--- src/rtl/topk_pkg.sv ---
// Shared types for the top-K priority buffer.
// Holds the FSM state enum, the slot entry layout and its default widths.
package topk_pkg;

    // Default payload/priority widths; the entry layout below is built from them,
    // so topk_ctrl's width parameters are expected to stay at these values.
    localparam int DATA_W = 10;
    localparam int PRIO_W = 32;

    typedef enum logic {
        FILL  = 1'b0,
        DRAIN = 1'b1
    } state_t;

    typedef struct packed {
        logic [DATA_W-1:0] data;
        logic [PRIO_W-1:0] prio;
        logic              valid;
    } entry_t;

endpackage

--- src/rtl/topk_if.sv ---
// Sink/source streaming bundle for topk_ctrl.
// master drives beats in and accepts entries out; slave is the block side.
interface topk_if
    import topk_pkg::*;
#(
    parameter int DATA_WIDTH = DATA_W,
    parameter int PRIO_WIDTH = PRIO_W
);
    logic                  sink_valid;
    logic                  sink_ready;
    logic [DATA_WIDTH-1:0] sink_data;
    logic [PRIO_WIDTH-1:0] sink_prio;
    logic                  sink_last;

    logic                  source_valid;
    logic                  source_ready;
    logic [DATA_WIDTH-1:0] source_data;
    logic [PRIO_WIDTH-1:0] source_prio;
    logic                  source_last;

    modport master (
        output sink_valid, sink_data, sink_prio, sink_last, source_ready,
        input  sink_ready, source_valid, source_data, source_prio, source_last
    );

    modport slave (
        input  sink_valid, sink_data, sink_prio, sink_last, source_ready,
        output sink_ready, source_valid, source_data, source_prio, source_last
    );
endinterface

--- src/rtl/topk_sorter.sv ---
// Sorted slot array: slot 0 holds the highest priority, ties keep arrival order.
// Ports: clk, reset (sync, active-low), clear, ins + cand, pop, head (slot 0).
module topk_sorter
    import topk_pkg::*;
#(
    parameter int TOT_SIZE = 4
) (
    input  logic   clk,
    input  logic   reset,
    input  logic   clear,
    input  logic   ins,
    input  logic   pop,
    input  entry_t cand,
    output entry_t head
);

    entry_t              slots [TOT_SIZE];
    entry_t              nxt   [TOT_SIZE];
    entry_t              above [TOT_SIZE];
    entry_t              below [TOT_SIZE];
    logic [TOT_SIZE-1:0] take;
    logic [TOT_SIZE-1:0] take_above;

    // Valid slots are contiguous and descending, so take[] is a thermometer:
    // once the candidate beats a slot (or hits an empty one) it beats all
    // later ones. The first set bit is the insertion point; slots after it
    // shift down. A full buffer with no set bit drops the candidate.
    always_comb begin
        for (int i = 0; i < TOT_SIZE; i++) begin
            take[i] = !slots[i].valid || (cand.prio > slots[i].prio);
        end
    end

    always_comb begin
        above[0]      = '0;
        take_above[0] = 1'b0;
        below[TOT_SIZE-1] = '0;
        for (int i = 1; i < TOT_SIZE; i++) begin
            above[i]      = slots[i-1];
            take_above[i] = take[i-1];
        end
        for (int i = 0; i < TOT_SIZE - 1; i++) begin
            below[i] = slots[i+1];
        end
    end

    always_comb begin
        for (int i = 0; i < TOT_SIZE; i++) begin
            nxt[i] = slots[i];
        end
        if (clear) begin
            for (int i = 0; i < TOT_SIZE; i++) begin
                nxt[i] = '0;
            end
        end else if (ins) begin
            for (int i = 0; i < TOT_SIZE; i++) begin
                if (take[i]) begin
                    nxt[i] = take_above[i] ? above[i] : cand;
                end
            end
        end else if (pop) begin
            for (int i = 0; i < TOT_SIZE; i++) begin
                nxt[i] = below[i];
            end
        end
    end

    always_ff @(posedge clk) begin
        if (!reset) begin
            for (int i = 0; i < TOT_SIZE; i++) begin
                slots[i] <= '0;
            end
        end else begin
            for (int i = 0; i < TOT_SIZE; i++) begin
                slots[i] <= nxt[i];
            end
        end
    end

    assign head = slots[0];

endmodule

--- src/rtl/topk_ctrl.sv ---
// Top-K frame buffer: collects a frame keeping the K highest priorities, then drains them.
// Ports: sink_clk, reset (sync, active-low), bus (topk_if.slave), flush, fill_level, drop_count.
module topk_ctrl
    import topk_pkg::*;
#(
    parameter int DATA_WIDTH = DATA_W,
    parameter int PRIO_WIDTH = PRIO_W,
    parameter int TOT_SIZE   = 4,
    localparam int LVL_W     = $clog2(TOT_SIZE + 1)
) (
    input  logic             sink_clk,
    input  logic             reset,
    topk_if.slave            bus,
    input  logic             flush,
    output logic [LVL_W-1:0] fill_level,
    output logic [15:0]      drop_count
);

    state_t state;
    state_t state_nxt;

    entry_t cand;
    entry_t head;

    logic in_fire;
    logic out_fire;
    logic full;
    logic sink_ready;
    logic source_valid;
    logic source_last;

    assign in_fire  = bus.sink_valid && (state == FILL);
    assign out_fire = bus.source_ready && source_valid;
    assign full     = (fill_level == LVL_W'(TOT_SIZE));

    always_comb begin
        cand       = '0;
        cand.data  = bus.sink_data;
        cand.prio  = bus.sink_prio;
        cand.valid = 1'b1;
    end

    // Clear has priority inside the sorter, so a flush cancels a same-cycle
    // insert or pop without extra gating here.
    topk_sorter #(
        .TOT_SIZE (TOT_SIZE)
    ) u_sorter (
        .clk   (sink_clk),
        .reset (reset),
        .clear (flush),
        .ins   (in_fire),
        .pop   (out_fire),
        .cand  (cand),
        .head  (head)
    );

    always_ff @(posedge sink_clk) begin
        if (!reset) begin
            state <= FILL;
        end else begin
            state <= state_nxt;
        end
    end

    always_comb begin
        state_nxt    = state;
        sink_ready   = 1'b0;
        source_valid = 1'b0;
        source_last  = 1'b0;
        unique case (state)
            FILL: begin
                sink_ready = 1'b1;
                if (bus.sink_valid && bus.sink_last) begin
                    state_nxt = DRAIN;
                end
            end
            DRAIN: begin
                source_valid = head.valid;
                source_last  = (fill_level == LVL_W'(1));
                if (bus.source_ready && source_last) begin
                    state_nxt = FILL;
                end
            end
            default: state_nxt = FILL;
        endcase
        if (flush) begin
            state_nxt = FILL;
        end
    end

    // Any beat taken while full costs exactly one entry: either the beat
    // itself or the evicted tail.
    always_ff @(posedge sink_clk) begin
        if (!reset) begin
            fill_level <= '0;
            drop_count <= '0;
        end else if (flush) begin
            fill_level <= '0;
        end else begin
            if (in_fire && !full) begin
                fill_level <= fill_level + LVL_W'(1);
            end else if (out_fire) begin
                fill_level <= fill_level - LVL_W'(1);
            end
            if (in_fire && full && (drop_count != 16'hFFFF)) begin
                drop_count <= drop_count + 16'd1;
            end
        end
    end

    assign bus.sink_ready   = sink_ready;
    assign bus.source_valid = source_valid;
    assign bus.source_last  = source_last;
    assign bus.source_data  = head.data;
    assign bus.source_prio  = head.prio;

endmodule

--- src/flat_wrapper.sv ---
// flat-port wrapper written by rule: the top's interface ports become plain ports
module topk_ctrl_flat import topk_pkg::*;
#(
    parameter int DATA_WIDTH = DATA_W,
    parameter int PRIO_WIDTH = PRIO_W,
    parameter int TOT_SIZE   = 4,
    localparam int LVL_W     = $clog2(TOT_SIZE + 1)
)
  (sink_clk, reset, flush, fill_level, drop_count, bus_sink_valid, bus_sink_data, bus_sink_prio, bus_sink_last, bus_source_ready, bus_sink_ready, bus_source_valid, bus_source_data, bus_source_prio, bus_source_last);
  topk_if #(.DATA_WIDTH(DATA_WIDTH), .PRIO_WIDTH(PRIO_WIDTH)) bus_i ();
  input  logic sink_clk;
  input  logic reset;
  input  logic flush;
  output logic [LVL_W-1:0] fill_level;
  output logic [15:0] drop_count;
  input wire logic [$bits(bus_i.sink_valid)-1:0] bus_sink_valid;
  input wire logic [$bits(bus_i.sink_data)-1:0] bus_sink_data;
  input wire logic [$bits(bus_i.sink_prio)-1:0] bus_sink_prio;
  input wire logic [$bits(bus_i.sink_last)-1:0] bus_sink_last;
  input wire logic [$bits(bus_i.source_ready)-1:0] bus_source_ready;
  output wire logic [$bits(bus_i.sink_ready)-1:0] bus_sink_ready;
  output wire logic [$bits(bus_i.source_valid)-1:0] bus_source_valid;
  output wire logic [$bits(bus_i.source_data)-1:0] bus_source_data;
  output wire logic [$bits(bus_i.source_prio)-1:0] bus_source_prio;
  output wire logic [$bits(bus_i.source_last)-1:0] bus_source_last;
  assign bus_i.sink_valid = bus_sink_valid;
  assign bus_i.sink_data = bus_sink_data;
  assign bus_i.sink_prio = bus_sink_prio;
  assign bus_i.sink_last = bus_sink_last;
  assign bus_i.source_ready = bus_source_ready;
  assign bus_sink_ready = bus_i.sink_ready;
  assign bus_source_valid = bus_i.source_valid;
  assign bus_source_data = bus_i.source_data;
  assign bus_source_prio = bus_i.source_prio;
  assign bus_source_last = bus_i.source_last;
  topk_ctrl #(.DATA_WIDTH(DATA_WIDTH), .PRIO_WIDTH(PRIO_WIDTH), .TOT_SIZE(TOT_SIZE)) u_core (.sink_clk(sink_clk), .reset(reset), .bus(bus_i), .flush(flush), .fill_level(fill_level), .drop_count(drop_count));
endmodule
--- config.mk ---
export PLATFORM = ihp-sg13g2
export DESIGN_NAME = topk_ctrl_flat
export DESIGN_NICKNAME = d
export VERILOG_FILES = /design/src/rtl/topk_pkg.sv /design/src/rtl/topk_if.sv /design/src/rtl/topk_sorter.sv /design/src/rtl/topk_ctrl.sv /design/src/flat_wrapper.sv
export SDC_FILE = /design/constraint.sdc
export NUM_CORES = 1
export LEC_CHECK = 0
export BUFFER_PORTS_ARGS = -buffer_cell sg13g2_buf_1
export CORE_UTILIZATION = 44
export CTS_BUF_LIST = sg13g2_buf_2 sg13g2_buf_4 sg13g2_buf_8
export CTS_CLUSTER_SIZE = 6
export DETAILED_ROUTE_END_ITERATION = 7
export GPL_TIMING_DRIVEN = 0
export SYNTH_ARGS = -nofsm -noshare
export SYNTH_HDL_FRONTEND = slang
export SYNTH_SLANG_ARGS = --single-unit
--- constraint.sdc ---
create_clock -name sink_clk -period 5.1 [get_ports sink_clk]
set_clock_uncertainty 0.15 [all_clocks]
set_input_delay 0.51 -clock sink_clk [delete_from_list [all_inputs] [get_ports sink_clk]]
set_output_delay 0.51 -clock sink_clk [all_outputs]
set_load 0.03 [all_outputs]
-- Word level (Yosys, flattened, before mapping)
Memory sizes are Yosys's and may differ from the RTL's.
Cells that the tools add are included.
- latch bits: 0
- memories: 1
- ROM bits: 0
- register bits after elaboration: 20
- memory bits (writable): 172
- logic and storage cells: 64
- equal/unequal tests: 3
- mux-type cells: 24
- multiply operators: 0
- divide/modulo/power cells: 0
- bitwise logic cells: 7
- reductions and logical operators: 19
- add/sub/neg operators: 3
- order comparisons: 4
- shifts and indexed selects: 0
- memory list (memory ; depth ; bits a word ; rd ports ; clocked after memory_dff ; write ports ; line ; text):
    u_core.u_sorter.slots ; 4 ; 43 ; 4 ; 0 ; 4 ; topk_sorter.sv:17 ; entry_t slots [TOT_SIZE];
- operator list (cell ; count):
    172-bit 2-to-1 mux ; 3
    43-bit 2-to-1 mux ; 11
    32-bit > comparator ; 4
    16-bit by 1-bit adder with 16-bit output (second input constant) ; 1
    16-bit != test (second input constant) ; 1
    1-bit logical AND ; 7
    1-bit 2-to-1 mux ; 7
    3-bit 2-to-1 mux ; 2
    1-bit logical NOT ; 5
    1-bit logical OR ; 4
    1-bit bitwise OR ; 4
    3-bit by 1-bit adder with 3-bit output (second input constant) ; 1
    3-bit by 1-bit equality test with 1-bit output (second input constant) ; 1
    3-bit equality test (second input constant) ; 1
    1-bit inverter ; 3
    3-bit by 1-bit subtractor with 3-bit output (second input constant) ; 1
    1-bit case mux with 2 select lines ; 1
    2-bit AND reduction ; 1
    2-bit nonzero test ; 1
    2-bit OR reduction ; 1

-- Logic depth before layout (Yosys ltp)
Gate-level depths: netlist of the first run.
An unclocked memory read counts as a cell.
- word-level depth: 8
- mapped depth: 14
- depth with buffers taken out: 9

-- Hierarchy
A second synthesis of the first run with hierarchy kept.
- cell total of the unflattened synthesis: 2139
- area, all modules: 28677.9 um^2
- modules (own cells, without submodules) (module ; instances ; area an instance (um^2) ; cells an instance):
    topk_sorter ; 1 ; 26689.4 ; 2013
    topk_ctrl ; 1 ; 1988.5 ; 126

-- Least setup slack after synthesis of the first run
No wires, ideal clock.
- kind: input -> register
- start: input bus_sink_prio[14]
- end: memory u_core.u_sorter.slots[2][20] in the netlist's numbering
- buffers on the path: 5
- library setup time: 138 ps
- arrival: 1866 ps
- required time: 4812 ps
- stages on the path: 14
- slack: 2947 ps
- cells stage by stage: buf_8 xnor2_1 nand3_1 or4_1 buf_2 nor2_1 a221oi_1 or3_1 buf_8 a21oi_2 buf_16 buf_16 nor2_1 a221oi_1
- RTL lines (element ; line ; text):
    start: declaration ; flat_wrapper.sv:18 ; input wire logic [$bits(bus_i.sink_prio)-1:0] bus_sink_prio;
    end: declaration ; topk_sorter.sv:17 ;

==> results list, run 1 <==
- The run finished, with violations left.
* Violations in the final reports: fanout limit
* Total power consumption of the routed design: 3840 uW
- Cell area reported after detailed placement: 32090 um2
- Share of the synthesized area in compound gates (AO/OA/AOI/OAI): about 23%
- Static timing analysis puts the maximum clock frequency at 311.5 MHz.
- Most frequent cells in the layout: 429 x sg13g2_buf_1, 343 x sg13g2_o21ai_1, 192 x sg13g2_dfrbpq_1, 192 x sg13g2_tiehi, 163 x sg13g2_nor2_1
- Of the post-synthesis cell area, the part taken by muxes is ~2.6%.
- Insertion delay of the later-clocked pin in the worst-skew pair: 0.33 ns
- The clock drives 192 sinks.
- Leakage component of the power: 2.130 uW
- Number of buffers between clock root and the deepest sink: 3
* Worst Max-Slew Pin Slew: about 0.43 ns
* Combinational family with the most area after synthesis: compound AO/OA/AOI/OAI gates
- The post-route netlist has 8.724% of its cells at a drive strength greater than 1.
* Launch point of the worst reg-to-reg path: u_core.u_sorter.slots[0][31]
- Drt drc: 0
* Power density relative to cell area: roughly 120 nW/um2
- The routed layout has 17057 vias.
- 112 I/O pins were placed.
* Final critical delay including setup and external delays: 3.210 ns
* Library cell with the largest summed area after synthesis: sg13g2_dfrbpq_1
- Average detailed-routed wire length per instance: 33.04 um
- For this design, the CTS-stage hold fixing added 0 buffers.
- Once the clock tree was built, the setup fixing pass inserted 0 buffers.
- The endpoint identified for the worst register-to-register timing path is u_core.u_sorter.slots[1][12].
* Most common library cell in the layout ignoring fill and taps: sg13g2_buf_1
- The tree is rooted in a sg13g2_buf_8.
- Number of levels in the clock H-tree: 5
- Peak supply drop: approximately 1.8 mV
- Routability-driven placement finished with a final weighted congestion of 0.5067.
- Setup slack on the worst reg-to-reg path comes out at approximately 2.2 ns.
* Layout Area Growth over Synthesis: 15.17%
* # nets final: between 2000 and 3000
* Warnings from Yosys: 1
- Arr. time, crit path: 3.27 ns
* Sort of element at the end of the critical path: register
- Initial detailed-routing violation count: 1400
- The floorplan step defined a die boundary enclosing 84750 um2.
- Filler Cell Count: 3898
- The first detailed-routing pass took 5 iterations.
- Initial cell density of the core: 44.55%
- Die boundary height: 291.1 um
- Once detail routing completed, the nets flagged for antenna violations numbered 0.
- After layout, the worst path uses a little over three fifths of the clock period.
- Number of library cell types mapped by synthesis: 39
* Total routed wirelength: between 80000 and 90000 um
- Total GRT Usage: between 10% and 20%
- Critical path startpoint category: primary input
* Part of the Yosys area used for sequential elements: 32.59%
- Initial antenna violation count: 1
- In this run the tool buffered the top-level ports with 91 buffer cells.
- In this run, placement finished with an instance count of 2530.
* Number of non-filler instances in the completed layout: 2579
- The first global-routing pass estimated 125300 um of wire.
- Setup violations remaining at the end of the flow were counted as 0.
- CP Capture Point: u_core.u_sorter.slots[1][12]
- Depth of the worst register-to-register path: 15
* Share of synthesized cell area in and, or, nand and nor gates: 20.95%
- The max-fanout violation count is 1.
* Mapped Cells: 2086
- For the worst setup path, the data required time is just over 5 ns.
- Final-layout setup total negative slack: 0 ns
- The number of global-route vias before repair is 16479.
* CTS Buf Count: 49
- The floorplan step set the die width to 291.1 um.
- Most used flip-flop cell after synthesis: sg13g2_dfrbpq_1
- Max-cap violations in this run came to 0.
- Summed instance area of the synthesized netlist: 28860 um2
* Portion of synthesized cell area occupied by the leading cell type: 32.59%
- The final hold violation count was 0.
- Mean cell area of the mapped netlist: 13.84 um2
* Tap Cells: 0
- The tightest min-delay check is of the register to register type.
- Estimated wirelength of the detail-placed design: 68920 um
- The number of antenna diodes in the final layout is 0.
* Cells taking the most area after synthesis: sg13g2_dfrbpq_1 33%, sg13g2_o21ai_1 11%, sg13g2_buf_1 4.4%, sg13g2_nor2_1 4.1%, sg13g2_buf_8 4.1%
* Cell area after layout: 33240 um2
- Setup repair after global routing left no endpoint under its margin.
* Std cell rows: 67
- Per-cell via count in the routed design: 6.614
- Number of pins with negative max-slew slack in the final report: 0
* Xor-xnor portion of the synthesized cell area: 4.225%
- Headroom to the max-slew limit came out at between 80% and 90%.
- Number of synthesized register bits: 192
- Worst hold slack across all endpoints: roughly 0.16 ns
- Post-cts repair resize count: 0
- Pin count of the biggest net entering global routing: 17
* Crit-path max FO: 8
* CTS tree: built
- By startpoint and endpoint, the worst setup path is classified as primary input to register.
- Leftover overflow at the end of global routing: 0
- After floorplanning, the core was sized to cover 64790 um2.
* Worst setup path startpoint: bus_sink_prio[29]
- Clock-pin slew on the worst setup and hold paths: 0.03 ns
kinds of logic (layout without fill, tap and decap cells):
| kind of cell | Yosys count | count (layout) |
|---|---|---|
| flip-flops | 192 | 192 |
| other | 1 | 192 |
| AND/OR/NAND/NOR | 652 | 652 |
| XOR/XNOR | 84 | 84 |
| multiplexers | 42 | 42 |
| AO/OA/AOI/OAI | 639 | 639 |
| buffers and inverters | 476 | 778 |
area by class of cell:
class	instances	area (um2)	share of cell area, %
inverter	148	825.6	2.483
sequential	192	9406	28.30
clock buffer	49	1156	3.477
timing repair buffer	253	1836	5.524
buffer	328	3937	11.84
tie	192	1393	4.192
multi-input combinational	1417	14690	44.18
sequential cells by signal, summed over array words and instances (netlist names):
signal and cells:
u_core.u_sorter.slots 172, u_core.drop_count 16, u_core.fill_level 3, u_core.state 1
worst min-delay path by stage:
stage	startpoint	to	slack [ns]	cells past startpoint
2_1_floorplan	u_core.u_sorter.slots[3][33]	u_core.u_sorter.slots[3][33]	0.14	1
3_3_place_gp	u_core.drop_count[15]	u_core.drop_count[14]	0.15	2
3_5_place_dp	u_core.u_sorter.slots[3][41]	u_core.u_sorter.slots[3][41]	0.15	1
4_1_cts	u_core.u_sorter.slots[3][36]	u_core.u_sorter.slots[3][36]	0.16	1
5_1_grt	u_core.u_sorter.slots[3][36]	u_core.u_sorter.slots[3][36]	0.17	1
6_report	u_core.u_sorter.slots[3][36]	u_core.u_sorter.slots[3][36]	0.16	1
per-layer routing:
| layer | part of all wire [%] | GRT usage, % | wire length [um] | vias to the layer above |
|---|---|---|---|---|
| Metal1 | - | - | - | 8117 |
| Metal2 | 45 | 30.68 | 38610 | 7849 |
| Metal3 | 45 | 21.20 | 38220 | 1025 |
| Metal4 | 8.9 | 0.9532 | 7552 | 66 |
| Metal5 | 0.97 | 0.2030 | 827 | - |
power breakdown:
part	internal (uW)	switching, uW
sequential	2100	18.0
clock	704	459
combinational	208	348
total	3010	825
Yosys cell counts, types with 47 or more instances:
cell             count
sg13g2_nor3_1       66
sg13g2_nor2_1      163
sg13g2_nand3b_1     50
sg13g2_a21o_1       91
sg13g2_a221oi_1     75
sg13g2_xnor2_1      47
sg13g2_nand3_1      57
sg13g2_o21ai_1     343
sg13g2_inv_1       139
sg13g2_buf_1       176
sg13g2_buf_2        51
sg13g2_a22oi_1      56
sg13g2_dfrbpq_1    192
sg13g2_buf_8        50
sg13g2_a21oi_1      70
sg13g2_nor2b_1      65
sg13g2_nor4_1       61
sg13g2_nand2b_1     67
stage by stage:
stage | util, % | worst slack (ns)
2_1_floorplan | - | 2.947
3_3_place_gp | 47.71 | 2.310
3_5_place_dp | 49.52 | 1.593
4_1_cts | 51.30 | 1.958
5_1_grt | 51.30 | 1.795
6_report | 51.30 | 1.890
worst max-delay path, stage by stage:
cell and delay (ns):
sg13g2_buf_1 0.10, sg13g2_buf_8 0.10, sg13g2_buf_1 0.19, sg13g2_nor2b_1 0.09, sg13g2_or4_1 0.23, sg13g2_or4_1 0.30
sg13g2_a221oi_1 0.27, sg13g2_nor4_2 0.16, sg13g2_nand2_1 0.06, sg13g2_buf_2 0.12, sg13g2_buf_8 0.09, sg13g2_buf_1 0.26
sg13g2_buf_4 0.20, sg13g2_buf_1 0.22, sg13g2_nor3_1 0.09, sg13g2_nand3b_1 0.13, sg13g2_a21o_1 0.14
Note: power is estimated with default switching activity, not from simulation.
==> run 2, diff against run 1 <==
==> constraint.sdc (replaced) <==
create_clock -name sink_clk -period 3.2 [get_ports sink_clk]
set_clock_uncertainty 0.15 [all_clocks]
set_input_delay 0.32 -clock sink_clk [delete_from_list [all_inputs] [get_ports sink_clk]]
set_output_delay 0.32 -clock sink_clk [all_outputs]
set_load 0.03 [all_outputs]
==> run 2 against run 1 <==
Compared with the run above:
- the run still ends with fanout limit unresolved
- design area about the same
- sequential share of layout area is essentially flat
- sequential power grew 59%
- first-iteration DRC count is 4.9% higher
- die area unchanged
- sequential cell count unchanged
- register-to-register slack worse by 1.9 ns
- hold slack got worse by 0.12 ns
- largest cell class unchanged
- largest power group unchanged
==> results list, run 2 (same netlist as run 1, synthesis figures left out) <==
* Outcome: finished, violations left
* Violations in the final reports: fanout limit
* Finish-stage setup viols: 0
- STA classifies the critical path startpoint as a primary input.
* Number of non-filler instances in the completed layout: 2581
- Summed over all cells, the static leakage comes to 2.129 uW.
- Logic gate share of total power: 14.5%
- The max-slew violation count came to 0.
- The critical path contains buffers and inverters numbering 8 combined.
- During placement, the flow inserted port buffers numbering between 90 and 100.
* Sw Ratio: between 20 and 25%
* Final critical delay including setup and external delays: 3.012 ns
* Most frequent cell on the critical path: sg13g2_buf_1
- In this run the post-CTS setup repair buffer count came out at 0.
- Worst Max-Slew Pin Slew: 0.4216 ns
* Most common library cell in the layout ignoring fill and taps: sg13g2_buf_1
* Arr. time, crit path: 3.07 ns
* Initial cell density of the core: about 45%
* Pin count of the biggest net entering global routing: 17
- Global routing used 13.02% of the available tracks.
- Top flop regs: u_core.u_sorter.slots: 172 flops, u_core.drop_count: 16 flops, u_core.fill_level: 3 flops
- Once placement completed, the tool counted placed cells totaling 2530.
- Total power consumption of the routed design: 6121 uW
- Data on the critical path is required at its endpoint by around 3.3 ns.
- The kind of cell with the highest combined delay along the critical path is buffers and inverters.
- Leftover overflow at the end of global routing: 0
* Final hold violation count: 0
- The final layout contains 2631 nets.
* Cell chosen for the clock root: sg13g2_buf_8
- Registers are responsible for 55.2% of the overall power.
* Number of buffers between clock root and the deepest sink: 3
* Die boundary height: 291.1 um
* Type of the tightest min-delay check: primary input to register
- Std cell rows: 67
* Estimated wirelength of the detail-placed design: 68920 um
- Ranked by flip-flop count, first place goes to u_core.u_sorter.slots.
- Layout Area Growth over Synthesis: 15.28%
- Summing all placed instances gives a cell area of 32090 um2.
- Routability-driven placement finished with a final weighted congestion of ~0.51.
* Overall die area: 84750 um2
- Library cell contributing the largest single delay on the critical path: sg13g2_or4_1
- Worst setup slack after layout: between 0.15 and 0.2 ns
- Drt drc: 0
- Along the worst path, the maximum fanout reaches 8.
* Setup repair after global routing missed its margin: false
* Max transition margin: 83.19%
- At the placement stage, the worst setup path has a slack of -0.1166 ns.
* Sink Count: roughly 190
- Pins over their fanout limit: 1
- The final route contains ~17000 vias.
* Insertion delay of the later-clocked pin in the worst-skew pair: 0.33 ns
- Fill cells in the final layout number 3896.
- Cell area after layout: 33270 um2
- Most frequent cells in the layout: 429 x sg13g2_buf_1, 343 x sg13g2_o21ai_1, 192 x sg13g2_dfrbpq_1, 192 x sg13g2_tiehi, 163 x sg13g2_nor2_1
- Final antenna diode count: 0
- Pin placement for this block handled 112 I/O pins.
- Number of buffers added to fix hold violations after cts: 1
* Count of nets left with antenna violations after detail routing: 0
- Post-cts repair resize count: 0
- Cells fill around half of the core in the end.
- After floorplanning, the core was sized to cover around 65000 um2.
- Traced cell by cell, the critical path runs through buf_1, buf_8, buf_1, nor2b_1, or4_1, or4_1, a221oi_1, nor4_2, nand2_1, buf_2, buf_8, buf_1, buf_4, buf_1, o21ai_1, nand3b_1, a21o_1.
- Peak supply drop: 2.922 mV
- After clock tree synthesis, the clock-pin slew on the worst setup and hold paths is 0.03 ns.
* CTS tree: built
- Initial antenna violation count: 1
- Part of the power in the clock network: 30.3%
* Share of final-layout standard cells stronger than drive strength 1: 8.718%
- Dividing the detail-routed wire length by the instance count gives 33.05 um.
- Switching power: 1316 uW
- Number of max-cap violations: 0
* Die X: a little under 300 um
- Initial detailed-routing violation count: between 1000 and 1500
* Via count of the first global-routing pass: about 16000
* Cell internal power dissipation: 4802 uW
- The critical path is of the primary input to register type.
- Sort of element at the end of the critical path: register
- Highest Clock Rate: about 330 MHz
* Number of levels in the clock H-tree: 5
- Dividing total power by cell area gives a power density of ~180 nW/um2.
- The first global-routing pass estimated 125300 um of wire.
- Total routed wirelength: roughly 85000 um
- Tap Cells: 0
- CTS Buf Count: between 40 and 50
* Crit share post-route: 94.13%
- The first detailed-routing pass ran for 6 iterations.
- Per-cell via count in the routed design: 6.591
- Largest incremental delay on the critical path: approximately 0.30 ns
- The register with the most flip-flops in the layout has roughly 170 of them.
==> run 2: final timing paths <==
check | from | endpoint | slack (ns) | cells past startpoint
setup / recovery | bus_sink_prio[29] | u_core.u_sorter.slots[1][24] | 0.19 | 17
hold / removal | bus_source_ready | u_core.state | 0.04 | 2
setup reg to reg | u_core.u_sorter.slots[0][31] | u_core.u_sorter.slots[1][24] | 0.26 | 15
hold reg to reg | u_core.u_sorter.slots[3][36] | u_core.u_sorter.slots[3][36] | 0.16 | 1
==> run 2: cell type report <==
type / count / area (um2) / area share [%]
multi-input cells: 1417 / 14690 / 44.14
flip-flops and latches: 192 / 9406 / 28.27
plain buffers: 328 / 3937 / 11.83
repair buffers: 255 / 1869 / 5.616
tie cells: 192 / 1393 / 4.188
clock buffers: 49 / 1156 / 3.473
inverters: 148 / 825.6 / 2.481
==> run 2: power by group through the flow <==
stage          Clock [uW]  Combinational [uW]  Sequential, uW
6_report             1860                 889            3380
5_1_grt              1990                 963            3380
4_1_cts              1870                 871            3380
3_5_place_dp            0                 866            3410
3_3_place_gp            0                 810            3400
2_1_floorplan           0                 602            3400
==> run 2: routing by layer <==
metal | wire length [um] | global-route usage (%) | up-vias
Metal1 | - | - | 8125
Metal2 | 38660 | 30.68 | 7832
Metal3 | 38560 | 21.19 | 1001
Metal4 | 7520 | 0.9532 | 53
Metal5 | 578 | 0.2030 | -
==> run 2: through the flow <==
stage               hold slack (ns)  TNS, ns
floorplan                    0.1428        0
global placement             0.1470        0
detailed placement           0.1533   -3.049
CTS                        0.007486        0
global route               0.002720        0
finish                      0.04293        0
==> run 3, diff against run 2 <==
--- a/config.mk
+++ b/config.mk
@@ -14,3 +14,4 @@
 export SYNTH_ARGS = -nofsm -noshare
 export SYNTH_HDL_FRONTEND = slang
 export SYNTH_SLANG_ARGS = --single-unit
+export TNS_END_PERCENT = 30
==> constraint.sdc (replaced) <==
create_clock -name sink_clk -period 3.2 [get_ports sink_clk]
set_clock_uncertainty 0.15 [all_clocks]
set_input_delay 0.64 -clock sink_clk [delete_from_list [all_inputs] [get_ports sink_clk]]
set_output_delay 0.64 -clock sink_clk [all_outputs]
set_load 0.03 [all_outputs]
==> run 3 against run 2 <==
Compared with the run above:
- setup slack got worse by 0.11 ns
- largest cell class unchanged
- the run still ends with fanout limit unresolved
- design area about the same
- routed wire length is essentially flat
- register-to-register slack better by 0.19 ns
- non-clock buffer count fell by 1
- critical path depth did not move
==> results list, run 3 (same netlist as run 1, synthesis figures left out) <==
- In this run the critical register-to-register path is launched from u_core.u_sorter.slots[0][5].
* Detailed-routing iteration count for the pre-antenna-repair pass: 5
* Number of buffers added to fix hold violations after cts: 0
* Estimated wirelength of the detail-placed design: 68920 um
- Cell area reported after detailed placement: 32090 um2
- The first global-routing pass estimated 125300 um of wire.
- The largest single stage delay on the critical path is 0.30 ns.
- In this run the most critical hold path is launched from u_core.u_sorter.slots[3][36].
* Worst hold slack across all endpoints: 0.1616 ns
- The congestion estimate from routability-driven global placement came to 0.5067.
* Outcome: finished, violations left
- Crit-path max FO: 8
- Most frequent cell on the critical path: sg13g2_buf_2
- Among all stages on the critical path, the largest delay is contributed by sg13g2_or4_1.
- Per-cell via count in the routed design: 6.626
- Entering global routing, the biggest net connects 17 pins.
- Setup total negative slack on the finished layout was measured at 0 ns.
- The max-slew violation count is 0.
- The core region is 64790 um2.
* Via count of the first global-routing pass: 16479
- Sink Count: approximately 190
- The final hold violation count came to 0.
- Top flop regs: u_core.u_sorter.slots: 172 flops, u_core.drop_count: 16 flops, u_core.fill_level: 3 flops
- The final reports fail on fanout limit.
* I/O pin cnt: between 100 and 150
* Port Buffers: 91
- Hold-critical path endpoint: u_core.u_sorter.slots[3][36]
* Filler Cell Count: just under 4000
- In the final design database the tool counted approximately 2600 nets.
- The worst path in the final design needs a cycle of ~3.1 ns, including I/O delays and setup.
- In this run the power density over the cells is between 150 and 200 nW/um2.
- In this run the critical register-to-register path is captured at u_core.u_sorter.slots[1][42].
- Pins over their fanout limit: 1
- The clock passes through at most 3 buffers.
* Most frequent cells in the layout: 422 x sg13g2_buf_1, 343 x sg13g2_o21ai_1, 192 x sg13g2_dfrbpq_1, 192 x sg13g2_tiehi, 163 x sg13g2_nor2_1
- Critical path class: primary input to register
- Setup repair after global routing left no endpoint under its margin.
* Cell breakdown of the critical path: buf_1, buf_8, buf_1, nor2b_1, or4_1, or4_1, a221oi_1, nor4_2, nand2_1, buf_2, buf_8, buf_2, buf_4, buf_2, nor3_1, nand3b_1, a21o_1
- Layout Area Growth over Synthesis: 15.26%
* Finish-stage setup viols: 0
- Total routed wirelength: 85360 um
* Tap Cells: 0
* Highest Clock Rate: 320.5 MHz
- Clock-pin slew was measured on the worst setup and hold paths at 0.03 ns.
- Number of flip-flops under the largest register name: 172
- In this run the horizontal extent of the chip is 291.1 um.
- After detailed routing, the average wire length per cell comes to 33.09 um.
- The cell sitting at the root of the clock tree is a sg13g2_buf_8.
- At the pin with the least slew margin, the transition time is 0.4253 ns.
* Crit share post-route: 97.50%
- After routing the design area is 33270 um2.
- Global routing consumed, over all layers together, 13.02% of the routing resources.
- Summed over all cells, the static leakage comes to 2.128 uW.
- Arr. time, crit path: around 3.2 ns
- VDD sags by at most ~2.9 mV.
- The worst setup path is launched from a primary input.
- Number of stages on the worst hold path: 1
- CTS tree: built
* Worst setup path startpoint: bus_sink_prio[29]
- Share of final-layout standard cells stronger than drive strength 1: 9.031%
- Initial antenna violation count: 1
- The die covers 84750 um2.
* Initial detailed-routing violation count: ~1500
- Count of nets left with antenna violations after detail routing: 0
- Depth of the worst register-to-register path: 15
- The die is 291.1 um tall.
- Type of the tightest min-delay check: register to register
- Max transition margin: 83.04%
- The final route contains 17094 vias.
* Leftover overflow at the end of global routing: 0
- The clock tree synthesis step divided the H-tree into 5 levels.
* Flop-to-flop setup slack: 0.45 ns
- Insertion delay of the later-clocked pin in the worst-skew pair: 0.33 ns
- STA puts the critical path data required time at 3.26 ns.
* Sort of element at the end of the critical path: register
- Final antenna diode count: 0
* Drt drc: 0
* CTS Buf Count: 49
- Std cell rows: 67
- For this configuration, the core starts out at a cell density of between 40% and 50%.
- Most common library cell in the layout ignoring fill and taps: sg13g2_buf_1
- Reg with most FFs: u_core.u_sorter.slots
- Number of max-cap violations: 0
[run 3: cell types whose count changed in the layout (fill, tap and decap cells not counted), sizes merged]
cell         delta
dlygate4sd3     -2
buf             +1
[run 3: worst max-delay path: cells and delay by family]
family	cells	cell delay, ns
simple gates	7	1.06
buf+inv	8	1.06
compound gates	2	0.42
[run 3: layout make-up]
cell class | instances | area [um2] | area share (%)
multi-input combinational | 1417 | 14690 | 44.15
tie | 192 | 1393 | 4.188
timing repair buffer | 254 | 1863 | 5.601
sequential | 192 | 9406 | 28.27
inverter | 148 | 825.6 | 2.481
buffer | 328 | 3937 | 11.83
clock buffer | 49 | 1156 | 3.474
[run 3: worst max-delay path by stage]
stage	endpoint	slack (ns)
6_report	u_core.u_sorter.slots[1][12]	0.08
4_1_cts	u_core.u_sorter.slots[1][11]	0.07
3_3_place_gp	u_core.u_sorter.slots[1][11]	0.28
5_1_grt	u_core.u_sorter.slots[2][32]	0.008
2_1_floorplan	u_core.u_sorter.slots[2][20]	0.92
3_5_place_dp	u_core.u_sorter.slots[1][11]	-0.44
[run 3: stage by stage]
step / power, uW / setup slack (ns) / instances / util (%)
after CTS: 6120 / 0.06845 / 2579 / 51.31
after global placement: 4213 / 0.2803 / 2368 / 47.71
after floorplan: 3997 / 0.9165 / 2277 / -
final: 6120 / 0.08001 / 2580 / 51.35
after detailed placement: 4271 / -0.4366 / 2530 / 49.52
after global routing: 6326 / 0.007985 / 2580 / 51.35
[run 3: layer usage]
metal   up-vias  wire length (um)  share of wire (%)  track usage [%]
Metal1     8116                 -                  -                -
Metal2     7905             38380                 45            30.68
Metal3     1041             38680                 45            21.20
Metal4       32              7748                9.1           0.9532
Metal5        -               550               0.64           0.2030
[run 3: what timing repair did]
| action | 4_1_cts | 5_1_grt |
|---|---|---|
| gates resized for setup | 2 | 5 |
| gates cloned | 0 | 0 |
| setup buffers | 0 | 1 |
| setup endpoints to repair | 40 | 38 |
[run 3: where the power goes]
group | switching [uW] | internal, uW
sequential | 28.6 | 3350
combinational | 556 | 332
clock | 732 | 1120
total | 1320 | 4800
